==> config.mk <==
export PLATFORM = ihp-sg13g2
export DESIGN_NAME = ps2_key_ctrl
export DESIGN_NICKNAME = d
export VERILOG_FILES = /design/src/rtl/ps2_pkg.sv /design/src/rtl/ps2_frame_rx.sv /design/src/rtl/ps2_key_ctrl.sv
export SDC_FILE = /design/constraint.sdc
export NUM_CORES = 1
export LEC_CHECK = 0
export BUFFER_PORTS_ARGS = -buffer_cell sg13g2_buf_2
export CAP_MARGIN = 0
export CORE_ASPECT_RATIO = 0.5
export CORE_MARGIN = 20
export CORE_UTILIZATION = 54
export DETAILED_ROUTE_END_ITERATION = 16
export PLACE_DENSITY = 0.83
export SYNTH_ARGS = -nofsm -noshare
export SYNTH_HDL_FRONTEND = slang
export SYNTH_SLANG_ARGS = --single-unit
==> constraint.sdc <==
create_clock -name iCLK_50 -period 3.2 [get_ports iCLK_50]
set_clock_uncertainty 0.2 [all_clocks]
set_input_delay 0.64 -clock iCLK_50 [delete_from_list [all_inputs] [get_ports iCLK_50]]
set_output_delay 0.64 -clock iCLK_50 [all_outputs]
set_load 0.01 [all_outputs]
==> src/rtl/ps2_pkg.sv <==
// Shared types and constants for the PS/2 keyboard controller.
package ps2_pkg;

   // Frame receiver states
   typedef enum logic [1:0] {
      ST_IDLE   = 2'd0,
      ST_DATA   = 2'd1,
      ST_PARITY = 2'd2,
      ST_STOP   = 2'd3
   } ps2_state_t;

   localparam logic [7:0] PS2_EXT_CODE = 8'hE0;
   localparam logic [7:0] PS2_BRK_CODE = 8'hF0;

   // One decoded key event as stored in the event FIFO
   typedef struct packed {
      logic [7:0] code;
      logic       brk;
      logic       ext;
   } ps2_evt_t;

   // Bits needed to hold a timeout count of 0..cyc
   function automatic int unsigned ps2_tout_width(input int unsigned cyc);
      return (cyc < 32'd2) ? 32'd1 : $clog2(cyc + 32'd1);
   endfunction

   // Odd parity: data bits plus parity bit must contain an odd number of ones
   function automatic logic ps2_odd_ok(input logic [7:0] data, input logic par);
      return ^{data, par};
   endfunction

endpackage

==> src/rtl/ps2_frame_rx.sv <==
// PS/2 frame receiver: pin synchronisers, clock glitch filter, falling-edge
// detect, 11-bit frame FSM and inter-edge timeout.
// Optional macro: PS2_PARITY_CHECK_EN (when undefined the parity bit is ignored).
module ps2_frame_rx
   import ps2_pkg::*;
#(
   parameter int unsigned TIMEOUT_CYC = 10000
) (
   input  logic       iCLK_50,
   input  logic       iRST,
   input  logic       ps2_clk,
   input  logic       ps2_dat,
   input  logic       en,
   output logic       frame_done,
   output logic [7:0] frame_byte,
   output logic       frame_err
);

   localparam int unsigned TW = ps2_tout_width(TIMEOUT_CYC);
   localparam logic [TW-1:0] TOUT_VAL = TW'(TIMEOUT_CYC);

   logic [1:0]    clk_sync_r;
   logic [1:0]    dat_sync_r;
   logic [7:0]    clk_hist_r;
   logic          filt_r;
   logic          filt_q_r;
   logic          fall_s;
   ps2_state_t    state_r;
   ps2_state_t    state_nxt_s;
   logic [2:0]    bit_cnt_r;
   logic [7:0]    shift_r;
   logic          par_r;
   logic [TW-1:0] tout_cnt_r;
   logic          tout_hit_s;
   logic          par_ok_s;
   logic          done_s;
   logic          err_s;
   logic          frame_done_r;
   logic          frame_err_r;

`ifdef PS2_PARITY_CHECK_EN
   assign par_ok_s = ps2_odd_ok(shift_r, par_r);
`else
   assign par_ok_s = 1'b1;
`endif

   assign fall_s = filt_q_r & ~filt_r;

   // Synchronise pins and filter the PS/2 clock; idle lines read as high
   always_ff @(posedge iCLK_50 or posedge iRST) begin
      if (iRST) begin
         clk_sync_r <= 2'b11;
         dat_sync_r <= 2'b11;
         clk_hist_r <= 8'hFF;
         filt_r     <= 1'b1;
         filt_q_r   <= 1'b1;
      end else begin
         clk_sync_r <= {clk_sync_r[0], ps2_clk};
         dat_sync_r <= {dat_sync_r[0], ps2_dat};
         clk_hist_r <= {clk_hist_r[6:0], clk_sync_r[1]};
         filt_q_r   <= filt_r;
         if (clk_hist_r == 8'hFF) begin
            filt_r <= 1'b1;
         end else if (clk_hist_r == 8'h00) begin
            filt_r <= 1'b0;
         end else begin
            filt_r <= filt_r;
         end
      end
   end

   // Next-state and frame result decode
   always_comb begin
      state_nxt_s = state_r;
      done_s      = 1'b0;
      err_s       = 1'b0;
      tout_hit_s  = (state_r != ST_IDLE) && !fall_s && (tout_cnt_r == TOUT_VAL);
      case (state_r)
         ST_IDLE: begin
            if (fall_s && en && !dat_sync_r[1]) begin
               state_nxt_s = ST_DATA;
            end else begin
               state_nxt_s = ST_IDLE;
            end
         end
         ST_DATA: begin
            if (tout_hit_s) begin
               state_nxt_s = ST_IDLE;
               err_s       = 1'b1;
            end else if (fall_s && (bit_cnt_r == 3'd7)) begin
               state_nxt_s = ST_PARITY;
            end else begin
               state_nxt_s = ST_DATA;
            end
         end
         ST_PARITY: begin
            if (tout_hit_s) begin
               state_nxt_s = ST_IDLE;
               err_s       = 1'b1;
            end else if (fall_s) begin
               state_nxt_s = ST_STOP;
            end else begin
               state_nxt_s = ST_PARITY;
            end
         end
         ST_STOP: begin
            if (tout_hit_s) begin
               state_nxt_s = ST_IDLE;
               err_s       = 1'b1;
            end else if (fall_s) begin
               state_nxt_s = ST_IDLE;
               if (dat_sync_r[1] && par_ok_s) begin
                  done_s = 1'b1;
               end else begin
                  err_s = 1'b1;
               end
            end else begin
               state_nxt_s = ST_STOP;
            end
         end
         default: begin
            state_nxt_s = ST_IDLE;
         end
      endcase
   end

   // State register and registered frame result pulses
   always_ff @(posedge iCLK_50 or posedge iRST) begin
      if (iRST) begin
         state_r      <= ST_IDLE;
         frame_done_r <= 1'b0;
         frame_err_r  <= 1'b0;
      end else begin
         state_r      <= state_nxt_s;
         frame_done_r <= done_s;
         frame_err_r  <= err_s;
      end
   end

   // Bit capture: data shifts in LSB-first, parity captured separately
   always_ff @(posedge iCLK_50 or posedge iRST) begin
      if (iRST) begin
         bit_cnt_r <= 3'd0;
         shift_r   <= 8'h00;
         par_r     <= 1'b0;
      end else if (fall_s && (state_r == ST_IDLE)) begin
         bit_cnt_r <= 3'd0;
      end else if (fall_s && (state_r == ST_DATA)) begin
         shift_r   <= {dat_sync_r[1], shift_r[7:1]};
         bit_cnt_r <= bit_cnt_r + 3'd1;
      end else if (fall_s && (state_r == ST_PARITY)) begin
         par_r <= dat_sync_r[1];
      end else begin
         bit_cnt_r <= bit_cnt_r;
      end
   end

   // Gap counter between clock falls while a frame is in progress
   always_ff @(posedge iCLK_50 or posedge iRST) begin
      if (iRST) begin
         tout_cnt_r <= '0;
      end else if ((state_r == ST_IDLE) || fall_s) begin
         tout_cnt_r <= '0;
      end else if (tout_cnt_r != TOUT_VAL) begin
         tout_cnt_r <= tout_cnt_r + {{(TW-1){1'b0}}, 1'b1};
      end else begin
         tout_cnt_r <= tout_cnt_r;
      end
   end

   assign frame_done = frame_done_r;
   assign frame_err  = frame_err_r;
   assign frame_byte = shift_r;

endmodule

==> src/rtl/ps2_key_ctrl.sv <==
// PS/2 keyboard controller top: prefix decoder (E0/F0), key event FIFO with
// valid/ready output, saturating dropped-frame counter.
// Optional macro: PS2_PARITY_CHECK_EN (enables odd-parity checking in ps2_frame_rx).
module ps2_key_ctrl
   import ps2_pkg::*;
#(
   parameter int unsigned CLK_HZ     = 50_000_000,
   parameter int unsigned TIMEOUT_US = 200,
   parameter int unsigned FIFO_DEPTH = 4
) (
   input  logic       iCLK_50,
   input  logic       iRST,
   input  logic       PS2_KBCLK,
   input  logic       PS2_KBDAT,
   input  logic       iEN,
   input  logic       iKEY_READY,
   output logic       oKEY_VALID,
   output logic [7:0] oKEY_CODE,
   output logic       oKEY_BREAK,
   output logic       oKEY_EXT,
   output logic [7:0] oERR_CNT,
   output logic       oOVF
);

   localparam int unsigned TIMEOUT_CYC = CLK_HZ / 1_000_000 * TIMEOUT_US;
   localparam int unsigned AW = $clog2(FIFO_DEPTH);
   localparam logic [AW-1:0] PTR_ONE = AW'(1'b1);
   localparam logic [AW:0]   CNT_ONE = (AW+1)'(1'b1);
   localparam logic [AW:0]   CNT_FULL = (AW+1)'(FIFO_DEPTH);

   logic          frame_done_s;
   logic          frame_err_s;
   logic [7:0]    frame_byte_s;
   logic          ext_r;
   logic          brk_r;
   logic [7:0]    err_cnt_r;
   ps2_evt_t      mem_r [FIFO_DEPTH];
   logic [AW-1:0] wr_ptr_r;
   logic [AW-1:0] rd_ptr_r;
   logic [AW:0]   cnt_r;
   logic [AW:0]   cnt_nxt_s;
   logic [AW-1:0] rd_nxt_s;
   ps2_evt_t      evt_s;
   ps2_evt_t      head_nxt_s;
   ps2_evt_t      head_r;
   logic          valid_r;
   logic          ovf_r;
   logic          push_s;
   logic          pop_s;
   logic          full_s;
   logic          wr_s;
   logic          drop_s;

   ps2_frame_rx #(.TIMEOUT_CYC(TIMEOUT_CYC)) u_rx (
      .iCLK_50    (iCLK_50),
      .iRST       (iRST),
      .ps2_clk    (PS2_KBCLK),
      .ps2_dat    (PS2_KBDAT),
      .en         (iEN),
      .frame_done (frame_done_s),
      .frame_byte (frame_byte_s),
      .frame_err  (frame_err_s)
   );

   assign push_s = frame_done_s && (frame_byte_s != PS2_EXT_CODE) && (frame_byte_s != PS2_BRK_CODE);
   assign pop_s  = valid_r && iKEY_READY;
   assign full_s = (cnt_r == CNT_FULL);
   assign wr_s   = push_s && (!full_s || pop_s);
   assign drop_s = push_s && full_s && !pop_s;

   // FIFO bookkeeping and the head entry to present next cycle
   always_comb begin
      evt_s.code = frame_byte_s;
      evt_s.brk  = brk_r;
      evt_s.ext  = ext_r;
      rd_nxt_s   = pop_s ? (rd_ptr_r + PTR_ONE) : rd_ptr_r;
      case ({wr_s, pop_s})
         2'b10:   cnt_nxt_s = cnt_r + CNT_ONE;
         2'b01:   cnt_nxt_s = cnt_r - CNT_ONE;
         default: cnt_nxt_s = cnt_r;
      endcase
      if (cnt_nxt_s == '0) begin
         head_nxt_s = '0;
      end else if (wr_s && (rd_nxt_s == wr_ptr_r)) begin
         head_nxt_s = evt_s;
      end else begin
         head_nxt_s = mem_r[rd_nxt_s];
      end
   end

   // Prefix flags: set by E0/F0, cleared by any other good frame or a drop
   always_ff @(posedge iCLK_50 or posedge iRST) begin
      if (iRST) begin
         ext_r <= 1'b0;
         brk_r <= 1'b0;
      end else if (frame_err_s) begin
         ext_r <= 1'b0;
         brk_r <= 1'b0;
      end else if (frame_done_s) begin
         if (frame_byte_s == PS2_EXT_CODE) begin
            ext_r <= 1'b1;
         end else if (frame_byte_s == PS2_BRK_CODE) begin
            brk_r <= 1'b1;
         end else begin
            ext_r <= 1'b0;
            brk_r <= 1'b0;
         end
      end else begin
         ext_r <= ext_r;
      end
   end

   // Saturating dropped-frame counter
   always_ff @(posedge iCLK_50 or posedge iRST) begin
      if (iRST) begin
         err_cnt_r <= 8'd0;
      end else if (frame_err_s && (err_cnt_r != 8'hFF)) begin
         err_cnt_r <= err_cnt_r + 8'd1;
      end else begin
         err_cnt_r <= err_cnt_r;
      end
   end

   // Event FIFO storage, pointers and registered head/valid/overflow outputs
   always_ff @(posedge iCLK_50 or posedge iRST) begin
      if (iRST) begin
         for (int i = 0; i < int'(FIFO_DEPTH); i++) begin
            mem_r[i] <= '0;
         end
         wr_ptr_r <= '0;
         rd_ptr_r <= '0;
         cnt_r    <= '0;
         head_r   <= '0;
         valid_r  <= 1'b0;
         ovf_r    <= 1'b0;
      end else begin
         if (wr_s) begin
            mem_r[wr_ptr_r] <= evt_s;
            wr_ptr_r        <= wr_ptr_r + PTR_ONE;
         end
         rd_ptr_r <= rd_nxt_s;
         cnt_r    <= cnt_nxt_s;
         head_r   <= head_nxt_s;
         valid_r  <= (cnt_nxt_s != '0);
         ovf_r    <= drop_s;
      end
   end

   assign oKEY_VALID = valid_r;
   assign oKEY_CODE  = head_r.code;
   assign oKEY_BREAK = head_r.brk;
   assign oKEY_EXT   = head_r.ext;
   assign oERR_CNT   = err_cnt_r;
   assign oOVF       = ovf_r;

endmodule

After elaboration in Yosys (flattened, before gate mapping)
Cells that the tools add are included.
Operators by class
  add/sub/neg operators: 7
  $mul: 0
  divide/modulo/power cells: 0
  order comparisons: 3
  equal/unequal tests: 18
  shift-type cells: 0
  muxes and demuxes: 41
  bitwise logic cells: 5
  reductions and logical operators: 35
Operator list (number)
  $mux 10: 5
  $bwmux 40: 1
  $mux 14: 2
  $eq 8x8->1 const B: 3
  $ne 8x8->1 const B: 3
  $bmux 10 s2: 1
  $demux 10 s2: 1
  $mux 1: 20
  $logic_and 1x1->1: 16
  $add 14x1->14 const B: 1
  $eq 14x14->1 const B: 1
  $ne 14x14->1 const B: 1
  $mux 2: 6
  $reduce_bool 2->1: 5
  $add 8x1->8 const B: 1
  $logic_not 8->1: 1
  $pmux 2 s4: 1
  $add 3x1->3 const B: 2
  $eq 2x2->1 const B: 3
  $eq 3x3->1 const B: 2
  $ge 3x3->1 const B: 2
  $mux 3: 2
  $not 2->3: 2
  $pmux 3 s2: 1
  other kinds (17): 26
Word-level totals
  register bits: 112
  bits in latches: 0
  RAM bits: 0
  memory bits (read-only): 0
  bits of input ports: 6
  output and inout port bits: 20
  memories kept: 0

Depth between registers and ports, before layout
Gate-level depths: netlist of the first run.
  depth in word-level cells: 8
  mapped depth: 10

By module
From an unflattened synthesis of the first run, not the netlist that was laid out.
Second synthesis, totals
  cells, all modules: 438
  area total of the unflattened synthesis: 9229.9 sq um
By module, submodules not included
  ps2_key_ctrl: times used 1, cells an instance 289, area an instance 6049.2 sq um, sequential area each 3380.2 sq um
  ps2_frame_rx: times used 1, cells an instance 149, area an instance 3180.6 sq um, sequential area each 2106.5 sq um

Worst setup path after synthesis of the first run
Ideal clock, no wire load.
  kind: input to register
  start point: in iKEY_READY
  end point: reg head_r (netlist bit oKEY_CODE[4])
  library setup time: 0.121 ns
  arrival time: 1.436 ns
  data required time: 2.879 ns
  setup slack: 1.443 ns
  cell stages on the path: 9
  path buffers: 3
  path through: and2_1 > buf_2 > and2_1 > buf_2 > a22oi_1 > a21oi_2 > buf_4 > or3_1 > a21oi_2
RTL lines
  start, declared: RTL line ps2_key_ctrl.sv:16  | input logic iKEY_READY,
  end signal, assigned: RTL line ps2_key_ctrl.sv:143  | head_r <= head_nxt_s;
  end, declared: RTL line ps2_key_ctrl.sv:45  | ps2_evt_t head_r;

Worst setup path in the final report of the first run
  start point: in iKEY_READY
  end point: reg mem_r[28] (netlist name)
Between the ends
  longest elaborated chain between the ends: 3
RTL lines
  $logic_and 1x1->1: RTL line ps2_key_ctrl.sv:66  | assign pop_s = valid_r && iKEY_READY;
  $logic_or 1x1->1: RTL line ps2_key_ctrl.sv:68  | assign wr_s = push_s && (!full_s || pop_s);
  $logic_and 1x1->1: RTL line ps2_key_ctrl.sv:68
  end signal, assigned by index: RTL line ps2_key_ctrl.sv:138  | mem_r[wr_ptr_r] <= evt_s;
  end, declared: RTL line ps2_key_ctrl.sv:37  | ps2_evt_t mem_r [FIFO_DEPTH];
No other way between the ends.
A chain may end at the register's enable or synchronous reset.

==> flow_summary_export.csv, run 1 <==
group,metric,value,unit
run_status,status,"finished with violations",
run_status,violations,"max-fanout violations",
cts,cts.path.max_buffers,2,
global_route,grt-ovfl-total,0,
routing,drtIter0Drc,179,
cells_and_area,layout_commonest_cell,"dfrbpq_1",
cts,cts_tree,"done",
power,p_per_area,363,nW/um^2
global_route,grt_pass1_wl,23400,um
cts,clk_pin_slew,0.03,ns
cts,ctsHoldBuffers,3,
timing,worstMarginPinSlew,0.478,ns
synthesis,postSynthRegisterBits,112,
setup_path,cp_slowest_cell,"nand3b_1",
run,cap_violations,0,
placement,post-dp-hpwl,10700,um
timing,drv_slew,0,
timing,drv_fanout,1,
power,power.leakage,489,nW
cells_and_area,antenna_cells,0,
timing,finalCritPeriodShare,64.9,%
cts,cts_setup_buffers,0,
cts,cts-resized-gates,0,
setup_path,critPathCaptureType,"register",
timing,rsz0062_at_grt,"false",
routing,route.vias.total,3518,
routing,first_pass_iters,4,
cts,cts_num_sinks,112,
cells_and_area,fin_cells,528,
routing,vias_per_cell,6.66,
placement,port_buffers,25,
timing,hold_viol,0,
floorplan,die_area,30800,um^2
floorplan,start_util,56.3,%
setup_path,crit_arrival,2.05,ns
placement,gp_congestion,0.460,
setup_path,worstPathRequired,3.18,ns
timing,fmax,481,MHz
synthesis,ys_warn_count,1,
floorplan,row_count,24,
routing,drc,0,
routing,routedWlPerCell,27.9,um
routing,wl,14700,um
global_route,grt_pass1_vias,3517,
setup_path,worstPathCellList,"buf_2 > nand2_1 > nand3_1 > nor2b_2 > nand3b_1 > buf_1 > mux2_1",
cts,clk_root_buffer_cell,"buf_8",
timing,finalCriticalPeriod,2.08,ns
synthesis,syn_area,9630,um^2
cts,cts_made_buffers,17,
synthesis,synth_cell_types,35,
cells_and_area,flow.area_growth_from_synthesis,9.53,%
timing,fin_tns_setup,0,ns
cells_and_area,nets,536,
min_path,hp-class,"register to register",
setup_path,crit_path_start_kind,"input port",
cells_and_area,drive_above_1_share,10.2,%
setup_path,reg2reg_slack,1.16,ns
synthesis,synth_cells,478,
floorplan,die_x,229,um
routing,ant_nets,0,
floorplan,die_h,134,um
setup_path,path_class,"input port to register",
floorplan,core_region_area,17100,um^2
timing,relSlewSlack,80.9,%
placement,dp_cells,508,
timing,finalSetupViolations,0,
floorplan,top_level_ports,26,
power,ir_drop,5980,uV
global_route,gr-usage-all-layers,6.60,%
synthesis,synth.net_count,484,
global_route,antenna_found_initial,0,
setup_path,critical-path-max-stage-delay,0.35,ns
cells_and_area,final_cell_mix,"dfrbpq_1, mux2_1, buf_1, nand2_1, nor2_1",
cts,insertion_delay,0.30,ns
synthesis,yosysSeqAreaShare,57.0,%
synthesis,synth.avg_cell_area,20.2,um^2
global_route,grt_start_max_net_pins,17,
cts,htree_levels,4,
floorplan,nWellTaps,0,
setup_path,crit_fanout,8,
report_power, final:
part / switching [mW] / internal [mW]
logic: 0.305 / 0.255
clock network: 0.371 / 0.748
registers: 0.0793 / 2.07
total: 0.755 / 3.07
critical path, delay by kind of cell:
| kind | cells | cell delay, ns |
|---|---|---|
| simple gates | 4 | 0.89 |
| mux | 1 | 0.18 |
| buf+inv | 2 | 0.34 |
sequential cells by signal (all words and copies together) (netlist names), 2 cells and up:
| signal | count |
|---|---|
| u_rx.bit_cnt_r | 3 |
| u_rx.frame_byte | 8 |
| cnt_r | 3 |
| u_rx.clk_sync_r | 2 |
| u_rx.state_r | 2 |
| u_rx.tout_cnt_r | 14 |
| u_rx.dat_sync_r | 2 |
| u_rx.clk_hist_r | 8 |
| oKEY_CODE | 8 |
| mem_r | 40 |
| oERR_CNT | 8 |
| rd_ptr_r | 2 |
| wr_ptr_r | 2 |
layout make-up:
class | instances | area, um^2
flip-flops and latches | 112 | 5490
repair buffers | 68 | 566
clock buffers | 17 | 749
inverters | 21 | 114
fillers | 782 | 6560
multi-input cells | 310 | 3630
stage by stage:
stage | instance area [um^2] | util [%] | power [mW] | hold WS, ns | setup WS, ns
after floorplan | 9630 | - | 2.59 | -0.0164 | 0.230
after CTS | 10600 | 61.7 | 3.85 | 0.0137 | 1.13
after global routing | 10600 | 61.7 | 3.96 | 0.0146 | 1.03
final | 10600 | 61.7 | 3.83 | 0.0110 | 1.12
after global placement | 9750 | 57.0 | 2.69 | -0.0154 | 0.936
after detailed placement | 9750 | 57.0 | 2.72 | -0.0158 | 0.849
metal layers:
layer / global-route usage (%) / wire length [um] / vias up / share of wire, %
Metal1: - / - / 1829 / -
Metal2: 16.5 / 7920 / 1609 / 54
Metal4: 0.191 / 487 / 2 / 3.3
Metal5: 0 / 21 / - / 0.14
Metal3: 10.4 / 6300 / 78 / 43
synthesized netlist by cell type:
cell | count | area (um^2)
a21o_1 | 1 | 12.7
a21oi_1 | 22 | 200
a21oi_2 | 7 | 102
a221oi_1 | 6 | 87.1
a22oi_1 | 2 | 21.7
and2_1 | 9 | 81.6
and3_1 | 2 | 25.4
and4_1 | 3 | 43.5
buf_1 | 12 | 87.1
buf_2 | 11 | 99.8
buf_4 | 8 | 116
buf_8 | 4 | 94.3
dfrbpq_1 | 112 | 5490
inv_1 | 21 | 114
mux2_1 | 60 | 1090
mux2_2 | 1 | 20.0
mux4_1 | 2 | 76.2
nand2_1 | 34 | 247
nand2b_1 | 5 | 45.4
nand2b_2 | 1 | 14.5
nand3_1 | 29 | 263
nand3b_1 | 7 | 88.9
nand4_1 | 6 | 65.3
nor2_1 | 30 | 218
nor2_2 | 1 | 10.9
nor2b_1 | 6 | 54.4
nor2b_2 | 2 | 25.4
nor3_1 | 17 | 154
nor4_1 | 4 | 43.5
o21ai_1 | 16 | 145
or2_1 | 5 | 45.4
or3_1 | 5 | 63.5
or4_1 | 1 | 14.5
xnor2_1 | 13 | 189
xor2_1 | 13 | 189
final timing paths:
check / start / endpoint / depth (start not counted)
max in group asynchronous: iRST / mem_r[32] / 5
hold / removal: u_rx.clk_hist_r[5] / u_rx.clk_hist_r[6] / 0
setup / recovery: iKEY_READY / mem_r[28] / 7
hold reg to reg: u_rx.clk_hist_r[5] / u_rx.clk_hist_r[6] / 0
min in group asynchronous: iRST / u_rx.frame_byte[7] / 2
setup reg to reg: u_rx.frame_byte[0] / oKEY_CODE[7] / 6
kinds of logic after synthesis:
logic type / after synthesis / share of synthesized area (%)
simple gates: 167 / 15.6
flops: 112 / 57.0
xor+xnor: 26 / 3.92
mux: 63 / 12.3
buf+inv: 56 / 5.31
compound gates: 54 / 5.89
(Power assumes the default switching activity.)
==> inputs of run 2 (changes only) <==
Settings changed: PLACE_DENSITY 0.83 to 0.86.
Clock period 3.2 ns to 1.8 ns, I/O delays scaled along.
==> run 2 against run 1 <==
The flow still finishes with violations (max-fanout violations). Sequential power is 77% higher. Non-clock buffer count is 26 higher. Sequential share of layout area is 1.3 points lower. Combinational power is 80% higher. Count of clock-buffer cells in the layout stayed put.
==> flow_summary_export.csv, run 2 (synthesized netlist as in run 1, its figures left out) <==
group,metric,value,unit
floorplan,top_level_ports,26,
routing,wl,14800,um
floorplan,die_h,134,um
timing,relSlewSlack,90.5,%
cts,insertion_delay,0.30,ns
routing,drc,0,
timing,finalCritPeriodShare,86.8,%
placement,post-dp-hpwl,10900,um
floorplan,row_count,24,
global_route,grt_start_max_net_pins,17,
routing,route.vias.total,3593,
timing,finalCriticalPeriod,1.56,ns
run_status,status,"finished with violations",
routing,first_pass_iters,5,
cts,htree_levels,4,
floorplan,core_region_area,17100,um^2
routing,drtIter0Drc,215,
routing,ant_nets,0,
run_status,violations,"max-fanout violations",
cells_and_area,antenna_cells,0,
cells_and_area,fill_cells,780,
timing,drv_fanout,1,
floorplan,nWellTaps,0,
timing,rsz0062_at_grt,"false",
global_route,antenna_found_initial,0,
cts,cts_made_buffers,17,
setup_path,reg2reg_slack,0.24,ns
cells_and_area,largest-register,"mem_r",
power,ir_drop,7680,uV
power,power,6.82,mW
global_route,grt_pass1_vias,3724,
cts,cts_setup_buffers,0,
routing,drt-metal2-wl,7900,um
routing,routedWlPerCell,26.7,um
cells_and_area,fin_cells,554,
routing,wl_metal3,6540,um
floorplan,die_area,30800,um^2
placement,port_buffers,25,
cts,clk_pin_slew,0.03,ns
setup_path,crit_fanout,8,
timing,fin_tns_setup,0,ns
cells_and_area,top_regs,"mem_r x40, u_rx.tout_cnt_r x14",
global_route,gr-usage-all-layers,6.70,%
timing,hold_slack,0.000379,ns
routing,metal4_length,341,um
global_route,grt_pass1_wl,24000,um
cts,clk_root_buffer_cell,"buf_8",
routing,vias_per_cell,6.49,
setup_path,path_class,"register to register",
placement,dp_cells,533,
cts,cts_num_sinks,112,
cts,cts-resized-gates,0,
cells_and_area,drive_above_1_share,12.3,%
cells_and_area,largest_reg_flops,40,
setup_path,crit_path_start_kind,"register",
global_route,grt-ovfl-total,0,
timing,finalSetupViolations,0,
min_path,hp-class,"register to register",
setup_path,critPathCaptureType,"register",
power,power.leakage,474,nW
floorplan,die_x,229,um
setup_path,crit_arrival,1.52,ns
floorplan,start_util,56.3,%
cts,cts.path.max_buffers,2,
setup_path,worstPathCellList,"nand2_1 > buf_1 > buf_1 > mux2_1 > mux4_1 > nor2_1 > nor3_1",
timing,worstMarginPinSlew,0.238,ns
setup_path,worstPathRequired,1.75,ns
placement,gp_congestion,0.472,
cells_and_area,flow.area_growth_from_synthesis,12.4,%
cells_and_area,final_cell_mix,"dfrbpq_1, mux2_1, buf_1, nand2_1, buf_2",
run,cap_violations,0,
setup_path,cp_common_cell,"buf_1",
timing,hold_viol,0,
cts,cts_tree,"done",
setup_path,critical-path-max-stage-delay,0.21,ns
cells_and_area,layout_commonest_cell,"dfrbpq_1",
cells_and_area,nets,562,
timing,drv_slew,0,
timing,fmax,640,MHz
power,p_per_area,630,nW/um^2
setup_path,cp_slowest_cell,"dfrbpq_1",
[run 2: changes by cell type in the layout (fill, tap and decap cells not counted), sizes merged]
cell | previous run | this run
buf | 82 | 107
dlygate4sd3 | 3 | 4
[run 2: final timing paths]
check,from,endpoint,depth (start not counted)
worst max-delay path,oKEY_VALID,oKEY_CODE[6],7
worst min-delay path,u_rx.clk_sync_r[1],u_rx.clk_hist_r[0],0
worst max register to register,oKEY_VALID,oKEY_CODE[6],7
worst min register to register,u_rx.clk_sync_r[1],u_rx.clk_hist_r[0],0
max in group asynchronous,iRST,oERR_CNT[7],4
min in group asynchronous,iRST,u_rx.tout_cnt_r[10],2
[run 2: per-layer routing]
layer   up-vias  global-route usage (%)  share of wire [%]
Metal1     1888                       -                  -
Metal2     1628                    16.5                 53
Metal3       77                    11.0                 44
Metal4        0                       0                2.3
Metal5        -                       0                  0
[run 2: layout make-up]
type	instances	area, um^2	share of cell area [%]
inverter	21	116	1.07
clock buffer	17	749	6.92
timing repair buffer	94	842	7.77
multi-input combinational	310	3630	33.6
sequential	112	5490	50.7
[run 2: per-stage QoR]
stage	setup WS [ns]	instance area, um^2	utilization, %
detailed placement	0.0558	10000	58.5
global route	0.150	10800	63.3
global placement	0.0644	10000	58.5
finish	0.237	10800	63.3
floorplan	0.0509	9630	-
CTS	0.244	10800	63.3
[run 2: worst max-delay path, delay by kind of cell, from the launching register on]
kind,cells,cell delay (ns)
buf+inv,2,0.36
flops,1,0.21
mux,2,0.34
simple gates,3,0.30
[run 2: repair_timing]
item / in CTS / in global routing
endpoints found under the hold margin: 4 / 0
hold buffers: 4 / 0
endpoints found under the setup margin: 0 / 0
[run 2: power by group]
group	total [mW]	switching [mW]	internal, mW
registers	3.81	0.132	3.68
logic	1.01	0.531	0.480
clock network	1.99	0.664	1.33
==> inputs of run 3 (changes only) <==
--- a/config.mk
+++ b/config.mk
@@ -13,4 +13,6 @@
 export DETAILED_ROUTE_END_ITERATION = 16
 export PLACE_DENSITY = 0.86
+export RECOVER_POWER = 50
+export SKIP_LAST_GASP = 1
 export SYNTH_ARGS = -nofsm -noshare
 export SYNTH_HDL_FRONTEND = slang
==> constraint.sdc (replaced) <==
create_clock -name iCLK_50 -period 1.8 [get_ports iCLK_50]
set_clock_uncertainty 0.2 [all_clocks]
set_input_delay 0 -clock iCLK_50 [delete_from_list [all_inputs] [get_ports iCLK_50]]
set_output_delay 0 -clock iCLK_50 [all_outputs]
set_load 0.01 [all_outputs]
==> run 3 against run 2 <==
The flow finishes with violations (negative hold slack, max-fanout violations). First-iteration DRC count decreased by 22%. Cell area shrank 1.6%. Via count fell by 0.58%. Critical path type unchanged. Largest cell class unchanged. Highest routed layer is now Metal5.
==> flow_summary_export.csv, run 3 (synthesized netlist as in run 1, its figures left out) <==
group,metric,value,unit
run_status,status,"finished with violations",
run_status,violations,"negative hold slack, max-fanout violations",
setup_path,critical-path-max-stage-delay,0.25,ns
cells_and_area,drive_above_1_share,6.26,%
routing,routedWlPerCell,26.2,um
timing,hold_slack,-0.00217,ns
cts,htree_levels,4,
setup_path,path_delay_family,"simple AND/OR/NAND/NOR gates",
routing,drc,0,
timing,finalCriticalPeriod,1.68,ns
routing,drtIter0Drc,167,
cells_and_area,antenna_cells,0,
setup_path,crit_cells,7,
cts,clk_root_buffer_cell,"buf_8",
placement,port_buffers,25,
timing,hold_viol,1,
floorplan,row_count,24,
setup_path,cp_num_buf_inv,1,
global_route,grt_pass1_wl,22800,um
setup_path,crit_fanout,8,
routing,vias_per_cell,6.58,
cells_and_area,top_regs,"mem_r x40, u_rx.tout_cnt_r x14",
setup_path,worstPathRequired,1.77,ns
placement,post-dp-hpwl,10400,um
global_route,grt_pass1_vias,3614,
routing,first_pass_iters,4,
cells_and_area,flow.area_growth_from_synthesis,10.6,%
cts,cts_made_buffers,17,
cts,cts_tree,"done",
cts,ctsHoldBuffers,7,
global_route,gr-usage-all-layers,6.41,%
floorplan,die_x,229,um
timing,worstMarginPinSlew,0.298,ns
timing,fin_tns_setup,0,ns
timing,fmax,594,MHz
timing,relSlewSlack,88.1,%
min_path,min_path_cells,0,
cts,insertion_delay,0.30,ns
timing,finalCritPeriodShare,93.6,%
floorplan,core_region_area,17100,um^2
floorplan,die_h,134,um
cts,cts_num_sinks,112,
power,ir_drop,8030,uV
min_path,hp-class,"register to register",
cts,cts_setup_buffers,0,
floorplan,top_level_ports,26,
cells_and_area,nets,551,
timing,finalSetupViolations,0,
cts,cts-resized-gates,0,
cells_and_area,final_cell_mix,"dfrbpq_1, buf_1, mux2_1, nand2_1, nor2_1",
global_route,grt_start_max_net_pins,17,
timing,drv_slew,0,
setup_path,cp_slowest_cell,"or4_1",
routing,ant_nets,0,
setup_path,crit_arrival,1.66,ns
cells_and_area,largest_reg_flops,40,
timing,drv_fanout,1,
setup_path,worstPathCellList,"or4_1 > o21ai_1 > nand2b_2 > a21oi_2 > buf_1 > or3_1 > a21oi_2",
routing,wl,14200,um
cells_and_area,ff_latch_area,5490,um^2
cells_and_area,multi_input_area,3630,um^2
setup_path,crit_path_start_kind,"register",
timing,rsz0062_at_grt,"false",
cells_and_area,layout_commonest_cell,"dfrbpq_1",
floorplan,nWellTaps,0,
routing,route.vias.total,3572,
run,cap_violations,0,
cts,clk_pin_slew,0.03,ns
cts,cts.path.max_buffers,2,
cells_and_area,fill_cells,792,
cells_and_area,largest-register,"mem_r",
floorplan,die_area,30800,um^2
setup_path,path_class,"register to register",
setup_path,cp_common_cell,"a21oi_2",
power,power.leakage,483,nW
power,p_per_area,637,nW/um^2
setup_path,rr_worst_depth,7,
setup_path,critPathCaptureType,"register",
global_route,grt-ovfl-total,0,
placement,gp_congestion,0.480,
global_route,antenna_found_initial,0,
floorplan,start_util,56.3,%
run 3: area by class of cell:
| class | count | area share [%] |
|---|---|---|
| timing repair buffer | 83 | 6.35 |
| sequential | 112 | 51.5 |
| inverter | 21 | 1.07 |
| multi-input combinational | 310 | 34.1 |
| clock buffer | 17 | 7.03 |
run 3: power by group:
group | internal (mW) | switching (mW)
Clock | 1.33 | 0.657
Sequential | 3.68 | 0.128
Combinational | 0.451 | 0.538
Total | 5.46 | 1.32
run 3: per-layer routing:
metal | vias to the layer above | GRT usage, % | wire length [um]
Metal1 | 1860 | - | -
Metal2 | 1644 | 15.4 | 7480
Metal3 | 64 | 10.8 | 6390
Metal4 | 4 | 0 | 327
Metal5 | - | 0 | 35
run 3: per-stage QoR:
| stage | setup slack (ns) | cell area [um^2] | utilization (%) | cells | total power [mW] |
|---|---|---|---|---|---|
| floorplan | 0.378 | 9630 | - | 478 | 4.59 |
| global placement | 0.209 | 9840 | 57.5 | 519 | 4.79 |
| detailed placement | 0.154 | 9840 | 57.5 | 519 | 4.82 |
| CTS | 0.118 | 10700 | 62.5 | 543 | 6.83 |
| global route | 0.00557 | 10700 | 62.3 | 543 | 7.00 |
| finish | 0.115 | 10700 | 62.3 | 543 | 6.79 |
run 3: path summary, 6_finish.rpt:
kind	start	end	slack, ns
max in group asynchronous	iRST	mem_r[10]	0.70
min in group asynchronous	iRST	u_rx.frame_byte[6]	0.33
setup / recovery	u_rx.frame_byte[1]	oKEY_CODE[0]	0.12
hold / removal	u_rx.clk_sync_r[0]	u_rx.clk_sync_r[1]	-0.002
hold reg to reg	u_rx.clk_sync_r[0]	u_rx.clk_sync_r[1]	-0.002
setup reg to reg	u_rx.frame_byte[1]	oKEY_CODE[0]	0.12
